## config.mk

```make
export PLATFORM = ihp-sg13g2
export DESIGN_NAME = cu_fetch_flat
export DESIGN_NICKNAME = d
export VERILOG_FILES = /design/src/rtl/cu_fetch_if.sv /design/src/rtl/cu_fetch.sv /design/src/flat_wrapper.sv
export SDC_FILE = /design/constraint.sdc
export NUM_CORES = 1
export LEC_CHECK = 0
export BUFFER_PORTS_ARGS = -buffer_cell sg13g2_buf_2
export CAP_MARGIN = 20
export CORE_UTILIZATION = 39
export CTS_BUF_LIST = sg13g2_buf_4 sg13g2_buf_8 sg13g2_buf_16
export DETAILED_ROUTE_END_ITERATION = 10
export PLACE_DENSITY = 0.63
export SYNTH_ARGS = -nofsm -noshare
export SYNTH_HDL_FRONTEND = slang
export SYNTH_SLANG_ARGS = --single-unit
```

## constraint.sdc

```tcl
create_clock -name soc_clk -period 2.5 [get_ports soc_clk]
set_input_delay 0.125 -clock soc_clk [delete_from_list [all_inputs] [get_ports soc_clk]]
set_output_delay 0.125 -clock soc_clk [all_outputs]
set_load 0.01 [all_outputs]
```

## src/rtl/cu_fetch_if.sv

```systemverilog
// ThetaCore IF-stage bus: instruction memory read port
// plus the fetched-word handoff toward the decoder.
interface cu_fetch_if;
  logic        imem_req;
  logic [31:0] imem_addr;
  logic        imem_ack;
  logic [31:0] imem_rdata;
  logic        Fetch_ready;
  logic [31:0] Fetch_IR;
  logic [31:0] Fetch_PC;
  logic        decode_accept;

  modport master (
    output imem_req,
    output imem_addr,
    input  imem_ack,
    input  imem_rdata,
    output Fetch_ready,
    output Fetch_IR,
    output Fetch_PC,
    input  decode_accept
  );

  modport slave (
    input  imem_req,
    input  imem_addr,
    output imem_ack,
    output imem_rdata,
    input  Fetch_ready,
    input  Fetch_IR,
    input  Fetch_PC,
    output decode_accept
  );
endinterface

```

## src/rtl/cu_fetch.sv

```systemverilog
// ThetaCore instruction-fetch stage: owns the PC, issues one
// outstanding imem read, buffers the word for the decoder.
module cu_fetch #(
  parameter int unsigned IMEM_DEPTH_WORDS = 128,
  parameter logic [31:0] RESET_PC = 32'h0000_0000
) (
  input  logic        soc_clk,
  input  logic        reset,
  input  logic        fetch_start,
  input  logic        IF_stall,
  input  logic        redirect_valid,
  input  logic [31:0] redirect_pc,
  output logic        fetch_err,
  cu_fetch_if.master  bus
);

  localparam logic [32:0] PC_LIMIT =
    33'(IMEM_DEPTH_WORDS) << 2;

  typedef enum logic [1:0] {
    S_IDLE,
    S_REQ,
    S_HOLD,
    S_ERR
  } state_t;

  state_t      state_q;
  state_t      state_d;
  logic [31:0] pc_q;
  logic [31:0] pc_d;
  logic [31:0] req_q;
  logic [31:0] req_d;
  logic [31:0] ir_q;
  logic [31:0] ir_d;
  logic [31:0] fpc_q;
  logic [31:0] fpc_d;
  logic        disc_q;
  logic        disc_d;
  logic        issue;
  logic [31:0] issue_pc;
  logic        hold_ok;
  logic        hs;

  function automatic logic pc_legal(
    input logic [31:0] a
  );
    return (a[1:0] == 2'b00) &&
           ({1'b0, a} < PC_LIMIT);
  endfunction

  // A redirect in HOLD masks ready so no handoff can slip through.
  assign hold_ok = (state_q == S_HOLD) &&
                   !IF_stall && !redirect_valid;
  assign hs      = hold_ok && bus.decode_accept;

  always_ff @(posedge soc_clk) begin
    if (reset) begin
      state_q <= S_IDLE;
      pc_q    <= RESET_PC;
      req_q   <= '0;
      ir_q    <= '0;
      fpc_q   <= '0;
      disc_q  <= 1'b0;
    end else begin
      state_q <= state_d;
      pc_q    <= pc_d;
      req_q   <= req_d;
      ir_q    <= ir_d;
      fpc_q   <= fpc_d;
      disc_q  <= disc_d;
    end
  end

  always_comb begin
    state_d  = state_q;
    pc_d     = pc_q;
    req_d    = req_q;
    ir_d     = ir_q;
    fpc_d    = fpc_q;
    disc_d   = disc_q;
    issue    = 1'b0;
    issue_pc = pc_q;

    unique case (state_q)
      S_IDLE: begin
        if (redirect_valid) begin
          pc_d     = redirect_pc;
          issue    = 1'b1;
          issue_pc = redirect_pc;
        end else if (fetch_start && !IF_stall) begin
          issue    = 1'b1;
          issue_pc = pc_q;
        end
      end

      S_REQ: begin
        if (bus.imem_ack) begin
          disc_d = 1'b0;
          if (redirect_valid) begin
            pc_d     = redirect_pc;
            issue    = 1'b1;
            issue_pc = redirect_pc;
          end else if (disc_q) begin
            issue    = 1'b1;
            issue_pc = pc_q;
          end else begin
            ir_d    = bus.imem_rdata;
            fpc_d   = req_q;
            state_d = S_HOLD;
          end
        end else if (redirect_valid) begin
          // keep imem_addr stable; the stale word is dropped on ack
          pc_d   = redirect_pc;
          disc_d = 1'b1;
        end
      end

      S_HOLD: begin
        if (redirect_valid) begin
          pc_d     = redirect_pc;
          issue    = 1'b1;
          issue_pc = redirect_pc;
          state_d  = S_IDLE;
        end else if (hs) begin
          pc_d = pc_q + 32'd4;
          if (fetch_start) begin
            issue    = 1'b1;
            issue_pc = pc_q + 32'd4;
          end else begin
            state_d = S_IDLE;
          end
        end
      end

      S_ERR: begin
        state_d = S_ERR;
      end

      default: begin
        state_d = S_ERR;
      end
    endcase

    if (issue) begin
      if (pc_legal(issue_pc)) begin
        state_d = S_REQ;
        req_d   = issue_pc;
      end else begin
        state_d = S_ERR;
      end
    end
  end

  always_comb begin
    bus.imem_req    = 1'b0;
    bus.imem_addr   = '0;
    bus.Fetch_ready = 1'b0;
    fetch_err       = 1'b0;
    unique case (state_q)
      S_IDLE: begin
        bus.imem_req = 1'b0;
      end
      S_REQ: begin
        bus.imem_req  = 1'b1;
        bus.imem_addr = req_q;
      end
      S_HOLD: begin
        bus.Fetch_ready = hold_ok;
      end
      S_ERR: begin
        fetch_err = 1'b1;
      end
      default: begin
        fetch_err = 1'b1;
      end
    endcase
  end

  assign bus.Fetch_IR = ir_q;
  assign bus.Fetch_PC = fpc_q;

endmodule

```

## src/flat_wrapper.sv

```systemverilog
// flat-port wrapper written by rule: the top's interface ports become plain ports
module cu_fetch_flat 
#(
  parameter int unsigned IMEM_DEPTH_WORDS = 128,
  parameter logic [31:0] RESET_PC = 32'h0000_0000
)
  (soc_clk, reset, fetch_start, IF_stall, redirect_valid, redirect_pc, fetch_err, bus_imem_req, bus_imem_addr, bus_imem_ack, bus_imem_rdata, bus_Fetch_ready, bus_Fetch_IR, bus_Fetch_PC, bus_decode_accept);
  cu_fetch_if bus_i ();
  input  logic soc_clk;
  input  logic reset;
  input  logic fetch_start;
  input  logic IF_stall;
  input  logic redirect_valid;
  input  logic [31:0] redirect_pc;
  output logic fetch_err;
  output wire logic [$bits(bus_i.imem_req)-1:0] bus_imem_req;
  output wire logic [$bits(bus_i.imem_addr)-1:0] bus_imem_addr;
  input wire logic [$bits(bus_i.imem_ack)-1:0] bus_imem_ack;
  input wire logic [$bits(bus_i.imem_rdata)-1:0] bus_imem_rdata;
  output wire logic [$bits(bus_i.Fetch_ready)-1:0] bus_Fetch_ready;
  output wire logic [$bits(bus_i.Fetch_IR)-1:0] bus_Fetch_IR;
  output wire logic [$bits(bus_i.Fetch_PC)-1:0] bus_Fetch_PC;
  input wire logic [$bits(bus_i.decode_accept)-1:0] bus_decode_accept;
  assign bus_imem_req = bus_i.imem_req;
  assign bus_imem_addr = bus_i.imem_addr;
  assign bus_i.imem_ack = bus_imem_ack;
  assign bus_i.imem_rdata = bus_imem_rdata;
  assign bus_Fetch_ready = bus_i.Fetch_ready;
  assign bus_Fetch_IR = bus_i.Fetch_IR;
  assign bus_Fetch_PC = bus_i.Fetch_PC;
  assign bus_i.decode_accept = bus_decode_accept;
  cu_fetch #(.IMEM_DEPTH_WORDS(IMEM_DEPTH_WORDS), .RESET_PC(RESET_PC)) u_core (.soc_clk(soc_clk), .reset(reset), .fetch_start(fetch_start), .IF_stall(IF_stall), .redirect_valid(redirect_valid), .redirect_pc(redirect_pc), .fetch_err(fetch_err), .bus(bus_i));
endmodule
```

==> run summary, run 1 <==
Type of the worst setup path: flip-flop to flip-flop. The logs give 1 for the count of warnings emitted by yosys and 458.0 MHz for the fmax. In this run the worst path has a maximum fanout of 8.

The final setup violation count was 0. The cell sitting at the root of the clock tree is a buf_8. Number of max-fanout violations in the final report: 1. 170 I/O pins were placed.

The flow inserted 0 tap cells. The starting utilization of the core area was 0.3957; the combined area of all synthesized cells was 13680 um^2. From synthesis to final layout, the design area changed by 33.76%. The pin count of the biggest net entering global routing is 17, and the number of cells traversed by the worst register-to-register path is 8.

In this run the post-CTS setup repair buffer count came out at 0. For the detailed placement HPWL, the log shows 26310 um. The total clock sinks was 131; the count of hold-fix buffers inserted at cts was 38.

For the number of DRC markers in iteration 0, the log shows 495. In the layout the commonest cells are buf_2, nand2_1, dfrbpq_1, tiehi, a21oi_1. The final worst hold slack was 19.10 ps. The checks that failed: max-fanout violations. The library cell used most frequently in the layout, excluding fill and tap cells, is buf_2. The die span in y came out at 222.3 um. The run gives 0 as the count of pins over their slew limit.

After detailed routing, the number of remaining DRC violations is 0. Count of different cell masters after synthesis: 33. STA classifies the critical path startpoint as a flip-flop. TritonCTS built the clock tree. The die is 222.3 um wide.

The logs give 3 for the buffer depth of the longest clock path and 4 for the detailed-routing iteration count for the pre-antenna-repair pass. The number of antenna diodes in the final layout is 0. The number of max-capacitance violations reported came out at 0. In the synthesized netlist the dominant register cell turns out to be dfrbpq_1. Overall overflow remaining after global route: 0.

The worst clock skew was 7.725 ps; the number of buffer cells added on primary ports was 169. For the pin with the worst max-slew slack, the measured transition is 464.2 ps. The fraction of layout cells with a size suffix above 1 came out at 0.1888. The synthesized design contains 131 register bits. The global routing usage summed across all routing layers was 0.09246. For the data required time at the worst endpoint, the log shows 2740 ps.

The areal power density over the cells is 335.9 nW/um^2. Setup repair after global routing left no endpoint under its margin. At the end of routability-driven placement, the weighted congestion stood at 0.4955.

The flow ran to the end, but the final reports show violations. Via count of the first global-routing pass: 7996. The tightest slew margin relative to the limit is 0.8149, and the largest vdd supply drop is 5320 uV. The worst hold path belongs to the class primary input to flip-flop.

For this block, the routed nets add up to 34210 um of wire. The initial antenna violation count was 0; the synthesized area divided by synthesized cell count was 14.75 um^2. The number of placement rows came out at 49.

Dividing the detail-routed via count by the number of cells gives 5.727. The data arrival time at the worst-slack endpoint is 2420 ps. The type of element capturing the critical path is a flip-flop.

Across all register-to-register paths, the minimum setup slack is 320 ps. The count of nets left with antenna violations once routing finished came out at 0. The logs give 34580 um^2 for the area inside the core boundary and 928 for the synthesized instance count. The portion of the clock cycle consumed by the worst path in the final layout works out to 0.8733.

Clock latency on the worst-skew pair, taken at its later pin, is 370 ps. In this run, CTS created clock tree buffers numbering 49. The die covers 49420 um^2. In this run, post-CTS repair resized a total of 0 instances.

The logs give 0.4690 for the fraction of the yosys area taken by sequential cells and 1114 nW for the leakage power figure. Across all layers, the routed design uses 7646 vias. The time the worst path needs with I/O delays and setup was 2183 ps; the clock-pin transition on the worst setup and hold timing paths was 30 ps.

The run gives 0 as the count of endpoints failing hold in the final timing report. The H-tree generated during clock tree synthesis spans 5 levels. For the net count of the finished layout, the log shows 1405. The cell depth of the worst min-delay path was 3; the setup total negative slack was 0 ps. After detailed routing, the average wire length per cell comes to 25.63 um. The global-route wire length before repair came out at 53270 um.
==> layer usage <==
layer,vias up,track usage,wire (um)
Metal5,-,0,4
Metal4,2,0.002045,1397
Metal3,222,0.1516,15780
Metal2,3453,0.2232,17030
Metal1,3969,-,-
==> cell usage after synthesis (18+ instances only) <==
| library cell | n | area, um^2 |
|---|---|---|
| nand2_1 | 166 | 1205 |
| dfrbpq_1 | 131 | 6418 |
| a21oi_1 | 108 | 979.8 |
| buf_1 | 69 | 500.8 |
| nor3_1 | 65 | 589.7 |
| nor2_1 | 59 | 428.2 |
| o21ai_1 | 53 | 480.8 |
| inv_1 | 46 | 250.4 |
| and2_1 | 20 | 181.4 |
| nor3_2 | 20 | 326.6 |
| a221oi_1 | 19 | 275.8 |
| nand3_1 | 19 | 172.4 |
| a22oi_1 | 18 | 195.3 |
==> layout make-up <==
class | instances | area, um^2
fill | 2017 | 16280
sequential | 131 | 6418
multi-input combinational | 664 | 6231
timing repair buffer | 311 | 2934
clock buffer | 49 | 1504
tie | 131 | 950.7
inverter | 46 | 250.4
clock inverter | 3 | 16.33
==> per-stage QoR <==
step	instances	total power [mW]	utilization	cell area [um^2]	setup WS, ps
3_5_place_dp	1245	3.418	0.4673	16160	367.3
6_report	1335	6.149	0.5292	18300	316.7
4_1_cts	1335	6.167	0.5292	18300	336.6
2_1_floorplan	1058	3.263	-	14630	758.1
5_1_grt	1335	6.346	0.5292	18300	219.8
3_3_place_gp	1245	3.416	0.4673	16160	412.1
==> path summary, 6_finish.rpt <==
kind	endpoint	from
worst max-delay path	u_core.req_q[16]	u_core.pc_q[15]
worst min-delay path	u_core.pc_q[22]	redirect_pc[22]
worst max register to register	u_core.req_q[16]	u_core.pc_q[15]
worst min register to register	u_core.bus.Fetch_PC[9]	u_core.req_q[9]
==> power breakdown <==
part	switching, mW	total, mW	internal, mW
sequential	0.0434	2.95	2.91
clock	0.805	2.70	1.90
combinational	0.296	0.491	0.195
total	1.14	6.15	5.00
==> cells by family (layout without fill, tap and decap cells) <==
family | Yosys count | count (layout) | share of synthesized area
other | 1 | 131 | 0.0005304
AO/OA/AOI/OAI | 213 | 213 | 0.1552
multiplexers | 10 | 10 | 0.01326
flip-flops | 131 | 131 | 0.4690
AND/OR/NAND/NOR | 438 | 438 | 0.2836
buffers and inverters | 132 | 409 | 0.07518
XOR/XNOR | 3 | 3 | 0.003182
==> sequential cells by signal, summed over array words and instances (netlist names) <==
register,flops
u_core.bus.Fetch_IR,32
u_core.bus.Fetch_PC,32
u_core.pc_q,32
u_core.req_q,32
u_core.state_q,2
u_core.disc_q,1
==> worst max-delay path, stage by stage (launching register included) <==
cell,delay (ps)
dfrbpq_1,250
and4_1,210
nand4_1,310
or4_1,270
a221oi_1,200
a21oi_2,120
nor4_2,380
buf_2,260
nor3_2,60
Note: power is estimated with default switching activity, not from simulation.
==> run 2, diff against run 1 <==
--- a/config.mk
+++ b/config.mk
@@ -10,7 +10,7 @@
 export CORE_UTILIZATION = 39
 export CTS_BUF_LIST = sg13g2_buf_4 sg13g2_buf_8 sg13g2_buf_16
 export DETAILED_ROUTE_END_ITERATION = 10
-export PLACE_DENSITY = 0.63
+export PLACE_DENSITY = 0.66
 export SYNTH_ARGS = -nofsm -noshare
 export SYNTH_HDL_FRONTEND = slang
 export SYNTH_SLANG_ARGS = --single-unit
==> constraint.sdc (replaced) <==
create_clock -name soc_clk -period 1.9 [get_ports soc_clk]
set_input_delay 0.095 -clock soc_clk [delete_from_list [all_inputs] [get_ports soc_clk]]
set_output_delay 0.095 -clock soc_clk [all_outputs]
set_load 0.01 [all_outputs]
==> run 2 against run 1 <==
  * The run still ends with max-fanout violations unresolved
  * Flip-flop and latch count unchanged
  * Wire length up 0.99%
  * Total power up 32%
  * Fmax up 22%
  * Die area unchanged
  * Sequential power up 32%
  * Combinational power up 36%
  * Clock skew up 1.9 ps
  * Critical path depth up 2
  * Via count up 2.1%
  * Worst hold slack worse by 3.4 ps
  * Global-route usage down 0.12 points
  * Largest cell class unchanged
==> run summary, run 2 (same netlist as run 1, synthesis figures left out) <==
The number of buffer cells added on primary ports works out to 169 (unchanged). For the count of pins over their slew limit, the log shows 0 (unchanged). For the worst clock skew, the log shows 9.647 ps (+1.922 ps).

The tools report the area inside the core boundary as 34580 um^2 (unchanged). The clock latency reported for the late side of the worst-skew pair came out at 370 ps (about the same). The net count of the finished layout came out at 1438 (+2.3%).

The tools report the total clock sinks as 131 (unchanged). The tools report the type of element capturing the critical path as a flip-flop. The total length of routed Metal3 wires was 15730 um (-0.32%). The detailed-routing iteration count for the pre-antenna-repair pass is 5 (+1), and the data arrival time at the worst-slack endpoint is 2020 ps (-400 ps). The root buffer cell chosen for the clock tree is buf_8. The proportion of power drawn by combinational gates came out at 0.082 (+0.002). The library cell used most frequently in the layout, excluding fill and tap cells, is buf_2.

The run gives 0.09130 (-0.001161) as the global routing usage summed across all routing layers. The pre-CTS setup slack came out at 20.16 ps (-347.1 ps). Setup repair after global routing could not meet its margin everywhere. The run gives 0.479 (-0.002) as the register share of total power.

The tools report the via count of the first global-routing pass as 7907 (-1.1%). The tools report the starting utilization of the core area as 0.3957 (unchanged). The logs give 3 (unchanged) for the buffer depth of the longest clock path and 6.601 mW (+32%) for the internal power. The clock-pin transition on the worst setup and hold timing paths came out at 30 ps (about the same). The run gives 1098 nW (-1.4%) as the leakage power figure.

The number of max-capacitance violations reported is 0 (unchanged), and the detailed placement HPWL is 26700 um (+1.5%). Post-route cell area: 18640 um^2 (+1.8%). The residual antenna-violating net count after detailed routing is 0 (unchanged), and the wire length per cell is 25.26 um (-1.4%). TritonCTS built the clock tree.

The tools report the overall overflow remaining after global route as 0 (unchanged). The tightest slew margin relative to the limit was 0.8683 (+0.05345); the fraction of layout cells with a size suffix above 1 was 0.1923 (+0.003487). The tools report the remaining routing DRC violations as 0 (unchanged). The area growth from synthesis to layout was 36.20%.

The tools report the total placed instance area as 16410 um^2 (+1.6%). The I/O pin count was 170 (unchanged). The run gives 8.109 mW (+32%) as the final total power. The Metal2 layer wirelength in the final routing came out at 17480 um (+2.7%). For the largest vdd supply drop, the log shows 8129 uV (+53%). The tools report the floorplan die area as 49420 um^2 (unchanged). The run gives 52620 um (-1.2%) as the global-route wire length before repair. Launching element type of the critical path: a flip-flop.

For the number of antenna cells inserted, the log shows 0 (unchanged). The areal power density over the cells is 435.1 nW/um^2 (+30%), and the number of max-fanout violations in the final report is 1 (unchanged). The fraction of power consumed by the clock network was 0.439 (about the same); the die span in y was 222.3 um (unchanged). The final weighted congestion in routability-driven placement is 0.5164 (+4.2%). The maximum fanout along the worst path is 8 (unchanged), and the well-tap cell count is 0 (unchanged). The reported net switching power is 1.507 mW (+32%), and the placed instance count is 1273 (+2.2%). Leaving out fill and tap cells, the most frequent cells in the layout are buf_2, nand2_1, dfrbpq_1, tiehi, buf_1. The pin count of the biggest net entering global routing came out at 17 (unchanged). The TritonCTS buffer count came out at 49 (unchanged). The amount of wire on Metal4 after detailed routing was 1336 um (-4.4%).

The initial antenna violation count is 0 (unchanged). The portion of the clock cycle consumed by the worst path in the final layout works out to 0.9412 (+0.06784). The final worst hold slack is 15.69 ps (-3.407 ps). The run gives 49 (unchanged) as the number of placement rows. The average vias per placed instance works out to 5.708 (-0.33%).

The class of the tightest hold or removal check is primary input to flip-flop. The final setup violation count is 0 (unchanged), and the switching part of the total power is 0.1858 (-0.0003123). The count of endpoints failing hold in the final timing report was 0 (unchanged). The checks that failed: max-fanout violations. For the vias after detailed routing, the log shows 7809 (+2.1%). The time the worst path needs with I/O delays and setup was 1788 ps (-395.1 ps).

The pin slew with the least headroom to its limit came out at 330.2 ps (-134.0 ps). The sum of routed wire length over all layers came out at 34550 um (+0.99%). The type of the worst setup path was flip-flop to flip-flop.

The data required time at the worst endpoint is 2140 ps (-600 ps), and the slack of the critical path is 111.8 ps (-204.9 ps). The die boundary width was 222.3 um (unchanged); the number of DRC markers in iteration 0 was 485 (-2.0%). For the number of standard cells in the final layout excluding fillers, the log shows 1368 (+2.5%).

The fmax was 559.2 MHz (+22%); the H-tree level count was 5 (unchanged). The run finished, with violations left.
[run 2: cell count changes in the layout (fill, tap and decap cells not counted), sizes merged]
cell | previous run | this run
dlygate4sd3 | 38 | 42
buf | 322 | 351
[run 2: repair_timing]
action                                  CTS  global route
hold endpoints to repair                 43             0
resized for setup                         0             2
setup buffers                             0             1
hold buffers                             42             0
endpoints found under the setup margin    0            32
[run 2: cell type report]
class,instances,area [um^2]
fillers,2001,15950
flip-flops and latches,131,6418
multi-input cells,664,6238
repair buffers,344,3260
clock buffers,49,1504
tie cells,131,950.7
inverters,46,250.4
clock inverters,3,16.33
[run 2: routing by layer]
layer / track usage / part of all wire
Metal2: 0.2240 / 0.51
Metal3: 0.1477 / 0.46
Metal4: 0.0009779 / 0.039
Metal5: 0 / 0
[run 2: through the flow]
step,utilization,TNS (ps)
after CTS,0.5384,0
after global routing,0.5389,-37.17
after floorplan,-,0
after detailed placement,0.4746,0
after global placement,0.4746,0
final,0.5389,0
[run 2: worst paths after layout]
kind              slack [ps]              from  depth (start not counted)                 endpoint
setup / recovery         110   u_core.pc_q[17]                         10         u_core.req_q[21]
hold / removal            20   redirect_pc[28]                          4          u_core.pc_q[28]
setup reg to reg         110   u_core.pc_q[17]                         10         u_core.req_q[21]
hold reg to reg          280  u_core.req_q[17]                          2  u_core.bus.Fetch_PC[17]
[run 2: worst max-delay path: stages, from the launching register on]
cell	delay, ps
dfrbpq_1	220
and4_1	210
nand4_1	120
buf_2	130
or4_1	210
a221oi_1	180
a21oi_2	110
nor4_2	160
buf_8	140
buf_1	140
nor3_2	50
[run 2: power groups by stage]
stage | Combinational [mW] | Clock [mW] | Sequential (mW)
global placement | 0.599 | 0 | 3.91
detailed placement | 0.599 | 0 | 3.91
global route | 0.735 | 3.73 | 3.89
CTS | 0.654 | 3.59 | 3.88
floorplan | 0.405 | 0 | 3.89
finish | 0.668 | 3.56 | 3.88
